**src/rtl/console_pattern_pkg.sv**
```systemverilog
// rtl/console_pattern_pkg.sv - shared enums and character-range helpers for console_pattern_gen
package console_pattern_pkg;

  typedef enum logic [1:0] {
    MODE_ROW    = 2'd0,
    MODE_GRID   = 2'd1,
    MODE_SCROLL = 2'd2,
    MODE_SOLID  = 2'd3
  } pattern_mode_t;

  typedef enum logic {
    ST_WAIT_SYNC = 1'b0,
    ST_ACTIVE    = 1'b1
  } pattern_state_t;

  // Number of distinct codepoints emitted (LAST - FIRST + 1, up to 256).
  function automatic logic [8:0] char_range(input logic [7:0] first_char,
                                            input logic [7:0] last_char);
    return {1'b0, last_char} - {1'b0, first_char} + 9'd1;
  endfunction

  // Row-to-row advance in GRID mode; evaluated only at elaboration.
  function automatic logic [7:0] col_step(input int columns, input logic [8:0] range);
    return 8'(columns % int'(range));
  endfunction

  // a + b folded back into [FIRST, LAST]; b must not exceed the range,
  // so one conditional subtract is always enough.
  function automatic logic [7:0] wrap_add(input logic [7:0] a,
                                          input logic [7:0] b,
                                          input logic [7:0] last_char,
                                          input logic [8:0] range);
    logic [8:0] sum;
    sum = {1'b0, a} + {1'b0, b};
    if (sum > {1'b0, last_char}) sum = sum - range;
    return sum[7:0];
  endfunction

endpackage

```
**src/rtl/console_pattern_gen_if.sv**
```systemverilog
// rtl/console_pattern_gen_if.sv - scan position in, glyph selection out
interface console_pattern_gen_if #(
  parameter int BIT_WIDTH  = 10,
  parameter int BIT_HEIGHT = 10
);
  logic [1:0]            mode;
  logic [BIT_WIDTH-1:0]  cx;
  logic [BIT_HEIGHT-1:0] cy;
  logic [7:0]            codepoint;
  logic [7:0]            attribute;
  logic                  frame_tick;

  // master: scan source (hdmi side); slave: the pattern generator
  modport master (output mode, cx, cy, input codepoint, attribute, frame_tick);
  modport slave  (input mode, cx, cy, output codepoint, attribute, frame_tick);
endinterface

```
**src/rtl/pattern_wrap_counter.sv**
```systemverilog
// rtl/pattern_wrap_counter.sv - modulo-RANGE character register with load and step-by-N
module pattern_wrap_counter
  import console_pattern_pkg::*;
#(
  parameter logic [7:0] FIRST_CHAR = 8'h30,
  parameter logic [7:0] LAST_CHAR  = 8'h7E
) (
  input  logic       clk_pixel,
  input  logic       reset,
  input  logic       load_en,
  input  logic [7:0] load_val,
  input  logic       step_en,
  input  logic [7:0] step_val,
  output logic [7:0] next_value
);
  localparam logic [8:0] RANGE = char_range(FIRST_CHAR, LAST_CHAR);

  logic [7:0] value;

  // load wins over step; stepping wraps inside the character range
  always_comb begin
    next_value = value;
    if (load_en)      next_value = load_val;
    else if (step_en) next_value = wrap_add(value, step_val, LAST_CHAR, RANGE);
  end

  // hold the current character
  always_ff @(posedge clk_pixel or posedge reset) begin
    if (reset) value <= FIRST_CHAR;
    else       value <= next_value;
  end
endmodule

```
**src/rtl/console_pattern_gen.sv**
```systemverilog
// rtl/console_pattern_gen.sv - text-mode pattern source for console; optional CONSOLE_PATTERN_BLINK_EN
module console_pattern_gen
  import console_pattern_pkg::*;
#(
  parameter int         BIT_WIDTH     = 10,
  parameter int         BIT_HEIGHT    = 10,
  parameter int         GLYPH_W_LOG2  = 3,
  parameter int         GLYPH_H_LOG2  = 4,
  parameter int         COLUMNS       = 80,
  parameter logic [7:0] FIRST_CHAR    = 8'h30,
  parameter logic [7:0] LAST_CHAR     = 8'h7E,
  parameter int         SCROLL_PERIOD = 60
) (
  input logic                  clk_pixel,
  input logic                  reset,
  console_pattern_gen_if.slave bus
);
  localparam logic [8:0] RANGE    = char_range(FIRST_CHAR, LAST_CHAR);
  localparam logic [7:0] COL_STEP = col_step(COLUMNS, RANGE);
  localparam int         FC_W     = (SCROLL_PERIOD > 1) ? $clog2(SCROLL_PERIOD) : 1;
  localparam logic [FC_W-1:0] FC_LAST = FC_W'(SCROLL_PERIOD - 1);

  pattern_state_t state_q, state_d;
  pattern_mode_t  mode_q, mode_eff;

  logic [BIT_WIDTH-1:0]  cx;
  logic [BIT_HEIGHT-1:0] cy;
  logic [FC_W-1:0]       fc_q, fc_eff;
  logic [7:0]            off_q, off_eff, off_applied;
  logic [7:0]            rb_load, rb_step, rb_next, col_next;
  logic [7:0]            codepoint_q, attribute_q, codepoint_d, attribute_d;
  logic                  frame_tick_q, frame_tick_d;
  logic                  cx_zero, frame_start, row_start, glyph_start;
  logic                  running, advance, scroll_wrap, blink;
  logic [2:0]            row_idx;
  logic [3:0]            col_idx, attr_low;

  assign cx = bus.cx;
  assign cy = bus.cy;

  assign cx_zero     = (cx == '0);
  assign frame_start = cx_zero && (cy == '0);
  assign row_start   = cx_zero && (cy[GLYPH_H_LOG2-1:0] == '0) && (cy != '0);
  assign glyph_start = (cx[GLYPH_W_LOG2-1:0] == '0) && !cx_zero;

  // The sync cycle is the first frame start and produces real output.
  assign running = (state_q == ST_ACTIVE) || frame_start;
  // The sync frame is frame 0, so only later frame starts advance the count.
  assign advance     = frame_start && (state_q == ST_ACTIVE);
  assign scroll_wrap = advance && (fc_q == FC_LAST);

  // Values in force for this cycle, so frame-start updates reach the output at once.
  assign fc_eff   = !advance ? fc_q : (scroll_wrap ? '0 : fc_q + FC_W'(1));
  assign off_eff  = !scroll_wrap ? off_q
                  : (({1'b0, off_q} + 9'd1 == RANGE) ? 8'd0 : off_q + 8'd1);
  assign mode_eff = frame_start ? pattern_mode_t'(bus.mode) : mode_q;

  assign off_applied = (mode_eff == MODE_SCROLL) ? off_eff : 8'd0;
  assign rb_load     = wrap_add(FIRST_CHAR, off_applied, LAST_CHAR, RANGE);

  // per-mode row advance
  always_comb begin
    rb_step = 8'd1;
    case (mode_eff)
      MODE_GRID:  rb_step = COL_STEP;
      MODE_SOLID: rb_step = 8'd0;
      default:    rb_step = 8'd1;
    endcase
  end

  pattern_wrap_counter #(.FIRST_CHAR(FIRST_CHAR), .LAST_CHAR(LAST_CHAR)) u_row_base (
    .clk_pixel  (clk_pixel),
    .reset      (reset),
    .load_en    (frame_start),
    .load_val   (rb_load),
    .step_en    (running && row_start),
    .step_val   (rb_step),
    .next_value (rb_next)
  );

  pattern_wrap_counter #(.FIRST_CHAR(FIRST_CHAR), .LAST_CHAR(LAST_CHAR)) u_column (
    .clk_pixel  (clk_pixel),
    .reset      (reset),
    .load_en    (running && cx_zero),
    .load_val   (rb_next),
    .step_en    (running && (mode_eff == MODE_GRID) && glyph_start),
    .step_val   (8'd1),
    .next_value (col_next)
  );

  assign row_idx  = 3'(cy >> GLYPH_H_LOG2);
  assign col_idx  = 4'(cx >> GLYPH_W_LOG2);
  assign attr_low = (mode_eff == MODE_SOLID) ? 4'(fc_eff) : col_idx;

`ifdef CONSOLE_PATTERN_BLINK_EN
  // Free-running frame count: the wrapping scroll counter never reaches
  // bit floor(log2(P)) for power-of-two periods, so blink uses its own.
  localparam int BLINK_BIT = $clog2(SCROLL_PERIOD + 1) - 1;
  logic [BLINK_BIT:0] blink_q, blink_eff;

  assign blink_eff = advance ? blink_q + (BLINK_BIT + 1)'(1) : blink_q;
  assign blink     = blink_eff[BLINK_BIT];

  // blink frame counter
  always_ff @(posedge clk_pixel or posedge reset) begin
    if (reset) blink_q <= '0;
    else       blink_q <= blink_eff;
  end
`else
  assign blink = 1'b0;
`endif

  // sync FSM and output selection; reset values until the first frame start
  always_comb begin
    state_d      = state_q;
    codepoint_d  = FIRST_CHAR;
    attribute_d  = 8'h00;
    frame_tick_d = 1'b0;
    case (state_q)
      ST_WAIT_SYNC: if (frame_start) state_d = ST_ACTIVE;
      ST_ACTIVE:    state_d = ST_ACTIVE;
      default:      state_d = ST_WAIT_SYNC;
    endcase
    if (running) begin
      codepoint_d  = col_next;
      attribute_d  = {blink, row_idx, attr_low};
      frame_tick_d = frame_start;
    end
  end

  // state, shadow mode, scroll bookkeeping and registered outputs
  always_ff @(posedge clk_pixel or posedge reset) begin
    if (reset) begin
      state_q      <= ST_WAIT_SYNC;
      mode_q       <= MODE_ROW;
      fc_q         <= '0;
      off_q        <= 8'd0;
      codepoint_q  <= FIRST_CHAR;
      attribute_q  <= 8'h00;
      frame_tick_q <= 1'b0;
    end else begin
      state_q      <= state_d;
      mode_q       <= mode_eff;
      fc_q         <= fc_eff;
      off_q        <= off_eff;
      codepoint_q  <= codepoint_d;
      attribute_q  <= attribute_d;
      frame_tick_q <= frame_tick_d;
    end
  end

  assign bus.codepoint  = codepoint_q;
  assign bus.attribute  = attribute_q;
  assign bus.frame_tick = frame_tick_q;
endmodule

```
**src/flat_wrapper.sv**
```systemverilog
// flat-port wrapper written by rule: the top's interface ports become plain ports
module console_pattern_gen_flat import console_pattern_pkg::*;
#(
  parameter int         BIT_WIDTH     = 10,
  parameter int         BIT_HEIGHT    = 10,
  parameter int         GLYPH_W_LOG2  = 3,
  parameter int         GLYPH_H_LOG2  = 4,
  parameter int         COLUMNS       = 80,
  parameter logic [7:0] FIRST_CHAR    = 8'h30,
  parameter logic [7:0] LAST_CHAR     = 8'h7E,
  parameter int         SCROLL_PERIOD = 60
)
  (clk_pixel, reset, bus_mode, bus_cx, bus_cy, bus_codepoint, bus_attribute, bus_frame_tick);
  console_pattern_gen_if #(.BIT_WIDTH(BIT_WIDTH), .BIT_HEIGHT(BIT_HEIGHT)) bus_i ();
  input logic clk_pixel;
  input logic reset;
  input wire logic [$bits(bus_i.mode)-1:0] bus_mode;
  input wire logic [$bits(bus_i.cx)-1:0] bus_cx;
  input wire logic [$bits(bus_i.cy)-1:0] bus_cy;
  output wire logic [$bits(bus_i.codepoint)-1:0] bus_codepoint;
  output wire logic [$bits(bus_i.attribute)-1:0] bus_attribute;
  output wire logic [$bits(bus_i.frame_tick)-1:0] bus_frame_tick;
  assign bus_i.mode = bus_mode;
  assign bus_i.cx = bus_cx;
  assign bus_i.cy = bus_cy;
  assign bus_codepoint = bus_i.codepoint;
  assign bus_attribute = bus_i.attribute;
  assign bus_frame_tick = bus_i.frame_tick;
  console_pattern_gen #(.BIT_WIDTH(BIT_WIDTH), .BIT_HEIGHT(BIT_HEIGHT), .GLYPH_W_LOG2(GLYPH_W_LOG2), .GLYPH_H_LOG2(GLYPH_H_LOG2), .COLUMNS(COLUMNS), .FIRST_CHAR(FIRST_CHAR), .LAST_CHAR(LAST_CHAR), .SCROLL_PERIOD(SCROLL_PERIOD)) u_core (.clk_pixel(clk_pixel), .reset(reset), .bus(bus_i));
endmodule
```
**config.mk**
```make
export PLATFORM = asap7
export DESIGN_NAME = console_pattern_gen_flat
export DESIGN_NICKNAME = d
export VERILOG_FILES = /design/src/rtl/console_pattern_pkg.sv /design/src/rtl/console_pattern_gen_if.sv /design/src/rtl/pattern_wrap_counter.sv /design/src/rtl/console_pattern_gen.sv /design/src/flat_wrapper.sv
export SDC_FILE = /design/constraint.sdc
export NUM_CORES = 1
export LEC_CHECK = 0
export BUFFER_PORTS_ARGS = -buffer_cell BUFx2_ASAP7_75t_R
export CAP_MARGIN = 10
export CELL_PAD_IN_SITES_DETAIL_PLACEMENT = 1
export CELL_PAD_IN_SITES_GLOBAL_PLACEMENT = 1
export CORE_MARGIN = 1
export CORE_UTILIZATION = 44
export CORNER = WC
export DETAILED_ROUTE_END_ITERATION = 8
export PLACE_DENSITY_LB_ADDON = 0.1
export SYNTH_ARGS = -nofsm -noshare
export SYNTH_HDL_FRONTEND = slang
export SYNTH_HIERARCHICAL = 1
export SYNTH_MINIMUM_KEEP_SIZE = 0
export SYNTH_SLANG_ARGS = --single-unit
export TNS_END_PERCENT = 100
```
**constraint.sdc**
```tcl
# times in ps, capacitances in fF
create_clock -name clk_pixel -period 1034 [get_ports clk_pixel]
set_input_delay 103.4 -clock clk_pixel [delete_from_list [all_inputs] [get_ports clk_pixel]]
set_output_delay 103.4 -clock clk_pixel [all_outputs]
set_load 3 [all_outputs]
```
==> results of run 1 <==
metrics by stage:
| step | hold slack [ps] | setup slack, ps | utilization |
|---|---|---|---|
| after global routing | 28.8 | 76.1 | 0.518 |
| after floorplan | 103 | 7.16 | - |
| after CTS | 33.6 | 99.9 | 0.518 |
| final | 35.0 | 97.9 | 0.518 |
| after detailed placement | 119 | 16.6 | 0.512 |
| after global placement | 116 | 36.4 | 0.512 |
sequential cells by signal (all words and copies together) (netlist names):
| register | count |
|---|---|
| u_core/bus.attribute | 7 |
| u_core/bus.codepoint | 8 |
| u_core/bus.frame_tick | 1 |
| u_core/fc_q | 6 |
| u_core/mode_q | 2 |
| u_core/off_q | 8 |
| u_core/state_q | 1 |
| u_core/u_column/value | 8 |
| u_core/u_row_base/value | 8 |
how the worst max path moves through the flow:
stage                             startpoint                                end  slack (ps)  depth (start not counted)
CTS                 u_core/fc_q[1]$_DFF_PP0_  u_core/bus.codepoint[1]$_DFF_PP0_         100                         15
detailed placement                 bus_cx[4]  u_core/bus.codepoint[6]$_DFF_PP0_          17                         21
floorplan                          bus_cx[4]  u_core/bus.codepoint[6]$_DFF_PP0_           7                         23
finish              u_core/fc_q[1]$_DFF_PP0_  u_core/bus.codepoint[1]$_DFF_PP0_          98                         15
global route        u_core/fc_q[0]$_DFF_PP0_  u_core/bus.codepoint[1]$_DFF_PP0_          76                         15
global placement                   bus_cx[4]  u_core/bus.codepoint[6]$_DFF_PP0_          36                         21
cells by family after synthesis:
| kind of cell | Yosys count | share of synthesized area |
|---|---|---|
| flip-flops | 49 | 0.305 |
| buffers and inverters | 83 | 0.0750 |
| other | 4 | 0.00287 |
| AO/OA/AOI/OAI | 127 | 0.243 |
| XOR/XNOR | 45 | 0.120 |
| adder cells (fa/ha/maj) | 8 | 0.0196 |
| AND/OR/NAND/NOR | 151 | 0.234 |
critical path: cells and delay by family (launching register included):
family	cells	cell delay, ps
buffers and inverters	1	25
AO/OA/AOI/OAI	5	235
XOR/XNOR	1	52
flip-flops	1	130
AND/OR/NAND/NOR	8	470
per-layer routing:
metal | vias to the layer above | share of wire | global-route usage
M7 | - | 0 | 0
M6 | 0 | 0 | 0
M5 | 0 | 0.023 | 0.0203
M4 | 31 | 0.052 | 0.0155
M3 | 181 | 0.55 | 0.196
M2 | 2544 | 0.37 | 0.175
M1 | 1767 | - | -
power groups by stage:
stage | combinational, W | clock, W | sequential [W]
2_1_floorplan | 0.0000167 | 0 | 0.0000311
3_3_place_gp | 0.0000190 | 0 | 0.0000312
3_5_place_dp | 0.0000192 | 0 | 0.0000312
4_1_cts | 0.0000193 | 0.0000258 | 0.0000301
5_1_grt | 0.0000205 | 0.0000272 | 0.0000302
6_report | 0.0000194 | 0.0000253 | 0.0000301
cell usage in the layout, fill, tap and decap left out, types with 5 or more instances in the layout:
| cell type | n |
|---|---|
| AO22x1 | 11 |
| XNOR2x1 | 6 |
| DFFASRHQNx1 | 49 |
| MAJx2 | 6 |
| INVx1 | 60 |
| OAI21x1 | 8 |
| OR4x1 | 11 |
| BUFx2 | 43 |
| OA211x2 | 17 |
| OR3x1 | 18 |
| NAND2x1 | 22 |
| TIELOx1 | 55 |
| XNOR2x2 | 35 |
| AND3x1 | 12 |
| TIEHIx1 | 53 |
| OA21x2 | 17 |
| OA22x2 | 6 |
| OR4x2 | 10 |
| AO221x1 | 7 |
| AND2x2 | 35 |
| BUFx4 | 5 |
| AO21x1 | 45 |
| NOR2x1 | 12 |
| OR2x2 | 13 |
layout make-up:
class	instances	area, sq um	area share
clock buffer	5	0.510	0.00724
clock inverter	3	0.321	0.00455
inverter	66	3.03	0.0431
multi-input combinational	331	37.6	0.534
sequential	49	18.6	0.264
tap	86	2.51	0.0356
tie	108	4.72	0.0671
timing repair buffer	43	3.13	0.0445
==> results.toml, run 1 <==
[setup_path]
worstPathCellList = "OR4x1 -> OR4x1 -> OR4x2 -> XNOR2x2 -> INVx2 -> OR4x1 -> AO221x1 -> AOI21x1 -> AO21x1 -> AND3x2 -> OA22x2 -> AND3x1 -> OA22x2 -> AND3x1 -> AND2x2"
startpoint_type = "register"
required_ps = 1102
cpPeakStageDelay_ps = 130
cp_slowest_cell = "DFFASRHQNx1"
endpoint_kind = "register"
path_class = "register to register"
cp.arrival_ps = 1004
rrSetupSlack_ps = 98
cp_common_cell = "OR4x1"
rr_endpoint = "u_core/bus.codepoint[1]$_DFF_PP0_"
worstPathMaxFanout = 10
r2r_cells = 15
regToRegStartpoint = "u_core/fc_q[1]$_DFF_PP0_"

[placement]
gp_congestion = 0.554
placed_cell_area_sq_um = 69.6
dp.cells = 683
dpl.hpwl_mm = 1.07
io_buffers = 39

[timing]
timing.final.crit_share = 0.905
clock_skew_ps = 7.26
max_freq_mhz = 1070
min_period_ps = 936
setup_tns_ps = 0
hold_violations = 0
setup_violations = 0
rsz0062_at_grt = "no"
worst_slew_pin_slew_ps = 238
slew_headroom = 0.257
slew_viol_final = 0

[clock_tree]
h-tree-depth = 2
postCtsResizedCells = 0
cts_tree = "built"
cts_sinks = 49
cts_hold_buf = 0
path_clk_slew_ps = 49
clockBufferDepth = 2
cts_inserted_buffers = 5
cts-root-buf = "BUFx4"
postCtsSetupBuffers = 0
clk_latency_ps = 89

[power_and_ir_drop]
p_clk_frac = 0.338
p_leak_nw = 765
internal_power_w = 0.0000479
p_per_area_nw_per_um2 = 1060
p_sw_frac = 0.350
power.share.sequential = 0.403
p_total_w = 0.0000749
ir_worst_vdd_v = 0.000611
switchingPower_w = 0.0000262
combPwrFrac = 0.259

[detailed_routing]
route.detailed.drc = 0
vias = 4523
viasPerCell = 6.55
m4_wirelength_um = 68
dr.pass1.iters = 4
drt_iter0_markers = 82
drtAntennaViolNets = 0
wl_per_cell_um = 1.90
postRouteWirelength_mm = 1.31
wl_m3_um = 722
wl_m2_um = 489

[worst_hold_path]
hold_end = "u_core/bus.attribute[4]$_DFF_PP0_"
min_path_cells = 2
min_path_type = "primary input to register"
hold_start = "bus_cy[4]"

[floorplan]
rows = 43
core-area_sq_um = 136
dieWidth_um = 13.8
die_area_sq_um = 189
io_pins = 41
die_y_um = 13.8
start_util = 0.448

[synthesis]
async_flop_share = 1.00
synthFlopType = "DFFASRHQNx1"
yosys-top-cells-area = "DFFASRHQNx1 (31%), XNOR2x2 (9.2%), AO21x1 (6.5%)"
yosysSeqAreaShare = 0.305
yosysTopAreaCell = "DFFASRHQNx1"
ys_ff_latch = 49
synth_common_cells = "INVx1 (61), DFFASRHQNx1 (49), AO21x1 (45)"
netlist_instances = 467
yosysMostFrequentCell = "INVx1"
ys_warn_count = 35
yosys.area.top_type_share = 0.305
synth.avg_cell_area_sq_um = 0.130
syn-cell-area_sq_um = 60.9
yosysUniqueCellTypes = 41

[layout]
nFillCells = 1012
nNetsFinal = 630
antenna-diode-count = 0
stdcell_area_sq_um = 70.4
fin_cells = 691
syn_to_final_growth_pct = 15.7
final_layout_size_suffix_gt1_frac = 0.355

[global_routing]
grt-ovfl-total = 0
grt_pass1_wl_mm = 2.09
gr-usage-all-layers = 0.0847
grt_max_degree = 34
grt_pass1_vias = 4396

[run]
cap_violations = 0

[status]
outcome = "finished clean"
No activity file was read; power rests on OpenSTA's default activity.
==> inputs of run 2 (changes only) <==
--- a/config.mk
+++ b/config.mk
@@ -8,9 +8,9 @@
 export BUFFER_PORTS_ARGS = -buffer_cell BUFx2_ASAP7_75t_R
 export CAP_MARGIN = 10
 export CELL_PAD_IN_SITES_DETAIL_PLACEMENT = 1
-export CELL_PAD_IN_SITES_GLOBAL_PLACEMENT = 1
+export CELL_PAD_IN_SITES_GLOBAL_PLACEMENT = 2
 export CORE_MARGIN = 1
-export CORE_UTILIZATION = 44
+export CORE_UTILIZATION = 36
 export CORNER = WC
 export DETAILED_ROUTE_END_ITERATION = 8
 export PLACE_DENSITY_LB_ADDON = 0.1
==> run 2 against run 1 <==
  * Sequential cell count did not move
  * Clock skew rose by 0.76 ps
  * Power up 1.7%
  * Non-clock buffer count rose by 2
  * Final cell count increased by 1.4%
  * Critical endpoint unchanged
==> results.toml, run 2 (synthesis gave the netlist of run 1 again) <==
[layout]
mostFrequentLayoutCells = "INVx1 (60), TIELOx1 (55), TIEHIx1 (53)"
seqCellArea_sq_um = 18.6
nNetsFinal = 632
antenna-diode-count = 0
final_layout_size_suffix_gt1_frac = 0.357
nFillCells = 1107
final_common_cell = "INVx1"
syn_to_final_growth_pct = 16.4
multi_input_area_sq_um = 37.6

[setup_path]
cp_num_buf_inv = 0
required_ps = 1098
worstPathMaxFanout = 10
endpoint_kind = "register"
cp.arrival_ps = 1008
startpoint_type = "register"
worstPathCellList = "OR4x1 -> OR4x1 -> OR4x2 -> AO22x1 -> OR4x2 -> AO221x1 -> AOI21x1 -> AO21x1 -> AND3x2 -> OA22x2 -> AND3x1 -> OA22x2 -> AND3x1 -> AND2x2"
cp_slowest_cell = "DFFASRHQNx1"
cpPeakStageDelay_ps = 129
crit_family = "simple AND/OR/NAND/NOR gates"
r2r_cells = 14
cp.depth = 14
path_class = "register to register"

[status]
outcome = "finished clean"

[clock_tree]
cts_hold_buf = 0
postCtsResizedCells = 0
clk_latency_ps = 90
cts-root-buf = "BUFx4"
postCtsSetupBuffers = 0
path_clk_slew_ps = 50
cts_tree = "built"
clockBufferDepth = 2
cts_sinks = 49
cts_inserted_buffers = 5
h-tree-depth = 2

[floorplan]
die_area_sq_um = 225
die_y_um = 15.0
io_pins = 41
start_util = 0.370
core-area_sq_um = 164
rows = 47
dieWidth_um = 15.0

[power_and_ir_drop]
p_clk_frac = 0.349
switchingPower_w = 0.0000271
power.share.sequential = 0.396
combPwrFrac = 0.255
p_leak_nw = 769
ir_worst_vdd_v = 0.000483
p_per_area_nw_per_um2 = 1070
internal_power_w = 0.0000482
p_sw_frac = 0.356

[global_routing]
grt-ovfl-total = 0
grt_pass1_wl_mm = 2.20
grt_max_degree = 21
gr-usage-all-layers = 0.0755
grt_pass1_vias = 4488

[timing]
slew_headroom = 0.531
setup_tns_ps = 0
rsz0062_at_grt = "no"
max_freq_mhz = 1060
timing.final.crit_share = 0.912
slew_viol_final = 0
clock_skew_ps = 8.02
worst_slew_pin_slew_ps = 150
hold_violations = 0
setup_violations = 0
setup_ws_ps = 90.6
min_period_ps = 943

[detailed_routing]
dr.pass1.iters = 4
wl_m2_um = 548
wl_per_cell_um = 1.93
route.detailed.drc = 0
drt_iter0_markers = 103
m4_wirelength_um = 56
wl_m3_um = 720
drtAntennaViolNets = 0
postRouteWirelength_mm = 1.36
vias = 4454
viasPerCell = 6.35

[run]
cap_violations = 0

[placement]
gp_congestion = 0.558
dpl.hpwl_mm = 1.11
io_buffers = 39
dp_slack_ps = 15.8

[worst_hold_path]
min_path_type = "primary input to asynchronous set/reset pin"
[run 2: final timing paths]
path / startpoint / endpoint / slack, ps
max in group asynchronous: reset / u_core/bus.codepoint[5]$_DFF_PP1_ / 813
hold reg to reg: u_core/fc_q[4]$_DFFE_PP0P_ / u_core/fc_q[5]$_DFFE_PP0P_ / 119
setup / recovery: u_core/fc_q[1]$_DFF_PP0_ / u_core/bus.codepoint[1]$_DFF_PP0_ / 91
min in group clk_pixel: bus_cy[4] / u_core/bus.attribute[4]$_DFF_PP0_ / 33
hold / removal: reset / u_core/bus.codepoint[6]$_DFF_PP0_ / 33
setup reg to reg: u_core/fc_q[1]$_DFF_PP0_ / u_core/bus.codepoint[1]$_DFF_PP0_ / 91
[run 2: power by group through the flow]
stage,Clock [W],Combinational (W),Sequential [W]
4_1_cts,0.0000269,0.0000194,0.0000301
6_report,0.0000266,0.0000194,0.0000301
3_3_place_gp,0,0.0000193,0.0000312
5_1_grt,0.0000283,0.0000206,0.0000301
2_1_floorplan,0,0.0000167,0.0000311
3_5_place_dp,0,0.0000193,0.0000312
[run 2: through the flow]
stage                      util  instance area (sq um)  hold slack [ps]  instances  power [W]
after global routing      0.431                   70.9             26.7        701  0.0000791
after CTS                 0.431                   70.9             30.3        701  0.0000764
after floorplan               -                   65.5              103        571  0.0000479
final                     0.431                   70.9             32.6        701  0.0000761
after detailed placement  0.426                   70.0              119        693  0.0000505
after global placement    0.426                   70.0              117        693  0.0000505
[run 2: layout make-up]
class | instances | share of cell area
Tap cell | 94 | 0.0387
Multi-Input combinational cell | 331 | 0.531
Inverter | 66 | 0.0428
Clock buffer | 5 | 0.00720
Tie cell | 108 | 0.0667
Clock inverter | 3 | 0.00514
Timing Repair Buffer | 45 | 0.0463
Sequential cell | 49 | 0.262
[run 2: worst reg2reg max path, stage delays in order, from the launching register on]
cell	delay, ps
DFFASRHQNx1	129
OR4x1	69
OR4x1	101
OR4x2	83
AO22x1	56
OR4x2	78
AO221x1	59
AOI21x1	68
AO21x1	50
AND3x2	43
OA22x2	33
AND3x1	41
OA22x2	35
AND3x1	42
AND2x2	32
[run 2: metal layers]
layer  track usage  up-vias  part of all wire
M7               0        -                 0
M6               0        0                 0
M5          0.0177        0             0.021
M4          0.0153       31             0.041
M3           0.170      129              0.53
M2           0.160     2522              0.40
M1               -     1772                 -
==> inputs of run 3 (changes only) <==
--- a/config.mk
+++ b/config.mk
@@ -5,6 +5,7 @@
 export SDC_FILE = /design/constraint.sdc
 export NUM_CORES = 1
 export LEC_CHECK = 0
+export ABC_AREA = 1
 export BUFFER_PORTS_ARGS = -buffer_cell BUFx2_ASAP7_75t_R
 export CAP_MARGIN = 10
 export CELL_PAD_IN_SITES_DETAIL_PLACEMENT = 1
==> run 3 against run 2 <==
  * Routed wire length increased by 4.1%
  * Power increased by 7.9%
  * Sequential share of layout area decreased by 3.0 points
  * Die area increased by 13%
  * Via count increased by 4.4%
  * First-iteration DRC count decreased by 34%
  * Maximum frequency increased by 11%
  * Register-to-register slack improved by 120 ps
  * Largest power group unchanged
  * Synthesized cell count increased by 21%
==> results.toml, run 3 <==
[floorplan]
io_pins = 41
die_area_sq_um = 254
core-area_sq_um = 191
rows = 51
start_util = 0.367
die_y_um = 16.0
dieWidth_um = 16.0

[detailed_routing]
dr.pass1.iters = 3
wl_per_cell_um = 1.78
viasPerCell = 5.87
vias = 4652
route.detailed.drc = 0
postRouteWirelength_mm = 1.41
drtAntennaViolNets = 0
drt_iter0_markers = 68

[synthesis]
ys_warn_count = 35
async_flop_share = 1.00
synthFlopType = "DFFASRHQNx1"
netlist_instances = 563
yosysTopAreaCell = "DFFASRHQNx1"
synth.avg_cell_area_sq_um = 0.124
yosysUniqueCellTypes = 32
syn-cell-area_sq_um = 70.1
yosysSeqAreaShare = 0.265
yosys.area.top_type_share = 0.265
yosys-top-cells-area = "DFFASRHQNx1 (27%), OAI21x1 (9.3%), XOR2x2 (8.9%)"
ys_ff_latch = 49
yosysMostFrequentCell = "INVx1"
synth_common_cells = "INVx1 (89), NAND2x1 (60), OAI21x1 (56)"

[clock_tree]
cts_tree = "built"
cts_inserted_buffers = 5
clockBufferDepth = 2
cts_sinks = 49
h-tree-depth = 2
path_clk_slew_ps = 47
postCtsSetupBuffers = 0
cts-root-buf = "BUFx4"
postCtsResizedCells = 0
cts_hold_buf = 0
clk_latency_ps = 89

[setup_path]
worstPathMaxFanout = 6
path_class = "primary input to register"
endpoint_kind = "register"
setup.worst_path.end = "u_core/bus.codepoint[7]$_DFF_PP0_"
required_ps = 1097
r2r_cells = 18
cp.arrival_ps = 911
rr_endpoint = "u_core/bus.codepoint[6]$_DFF_PP0_"
regToRegStartpoint = "u_core/off_q[0]$_DFF_PP0_"
crit_start = "bus_cx[2]"
startpoint_type = "primary input"
rrSetupSlack_ps = 207

[placement]
dpl.hpwl_mm = 1.21
gp_congestion = 0.542
io_buffers = 39
dp_slack_ps = 77.8

[global_routing]
grt_pass1_vias = 4797
gr-usage-all-layers = 0.0725
grt_pass1_wl_mm = 2.33
grt_max_degree = 34
grt-ovfl-total = 0

[run]
cap_violations = 0

[power_and_ir_drop]
p_total_w = 0.0000821
p_leak_nw = 860
p_per_area_nw_per_um2 = 1030
ir_worst_vdd_v = 0.000514

[timing]
whs_ps = 40.7
worst_slew_pin_slew_ps = 241
slew_headroom = 0.247
setup_ws_ps = 185
slew_viol_final = 0
hold_violations = 0
max_freq_mhz = 1180
setup_violations = 0
timing.final.crit_share = 0.821
rsz0062_at_grt = "no"
min_period_ps = 849
setup_tns_ps = 0
clock_skew_ps = 6.05

[layout]
nFillCells = 1301
nNetsFinal = 716
final_common_cell = "INVx1"
final_layout_size_suffix_gt1_frac = 0.295
mostFrequentLayoutCells = "INVx1 (88), NAND2x1 (60), OAI21x1 (56)"
antenna-diode-count = 0
syn_to_final_growth_pct = 14.4

[worst_hold_path]
min_path_type = "primary input to asynchronous set/reset pin"

[status]
outcome = "finished clean"
run 3: worst min-delay path by stage:
stage	from	end	slack [ps]
floorplan	u_core/fc_q[5]$_DFFE_PP0P_	u_core/fc_q[5]$_DFFE_PP0P_	87
global placement	u_core/fc_q[5]$_DFFE_PP0P_	u_core/fc_q[5]$_DFFE_PP0P_	91
detailed placement	u_core/fc_q[5]$_DFFE_PP0P_	u_core/fc_q[5]$_DFFE_PP0P_	92
CTS	reset	u_core/u_column/value[3]$_DFF_PP0_	38
global route	bus_cy[5]	u_core/bus.attribute[5]$_DFF_PP0_	35
finish	reset	u_core/u_column/value[3]$_DFF_PP0_	41
run 3: report_power, final:
group | internal, W | total, W | switching (W)
combinational | 0.00000943 | 0.0000227 | 0.0000126
clock | 0.00000843 | 0.0000247 | 0.0000163
sequential | 0.0000343 | 0.0000347 | 0.000000254
total | 0.0000522 | 0.0000821 | 0.0000291
run 3: metrics by stage:
stage          instances   util  instance area, sq um
3_5_place_dp         785  0.414                  79.1
5_1_grt              793  0.419                  80.1
6_report             793  0.419                  80.1
4_1_cts              793  0.419                  80.1
3_3_place_gp         785  0.414                  79.1
2_1_floorplan        649      -                  73.8
run 3: final cells by class:
type	count	area [sq um]	share of cell area
Clock inverter	3	0.510	0.00637
Multi-Input combinational cell	399	45.7	0.571
Tie cell	90	3.94	0.0491
Tap cell	102	2.97	0.0371
Inverter	106	5.06	0.0631
Clock buffer	5	0.510	0.00637
Timing Repair Buffer	39	2.84	0.0355
Sequential cell	49	18.6	0.232
run 3: layer usage:
layer  GRT usage  vias to the layer above  routed length (um)  part of all wire
M1             -                     1913                   -                 -
M2         0.159                     2592                 569              0.40
M3         0.160                      100                 743              0.53
M4        0.0161                       47                  48             0.034
M5        0.0144                        0                  48             0.034
M6             0                        0                   0                 0
M7             0                        -                   0                 0
run 3: critical path, stage by stage:
cell	delay (ps)
BUFx2	21
NOR2x1	17
NAND2x1	33
INVx1	35
NAND2x2	42
OAI21x1	22
NAND2x1	40
NOR2x1	42
INVx1	50
INVx1	36
NOR2x2	26
FAx1	34
INVx2	24
OAI21x1	21
AOI21x1	29
XOR2x2	49
INVx6	16
AOI21x1	38
AOI21x1	33
XOR2x2	57
NAND2x1	14
AOI21x1	25
NOR2x1	28
AOI21x1	36
AND2x2	36
run 3: cells by family (layout without fill, tap and decap cells):
family | after synthesis | after routing | synth area share
flip-flops | 49 | 49 | 0.265
AND/OR/NAND/NOR | 196 | 196 | 0.292
buffers and inverters | 111 | 153 | 0.0799
AO/OA/AOI/OAI | 149 | 149 | 0.237
adder cells (fa/ha/maj) | 6 | 6 | 0.0133
other | 4 | 90 | 0.00250
XOR/XNOR | 48 | 48 | 0.110
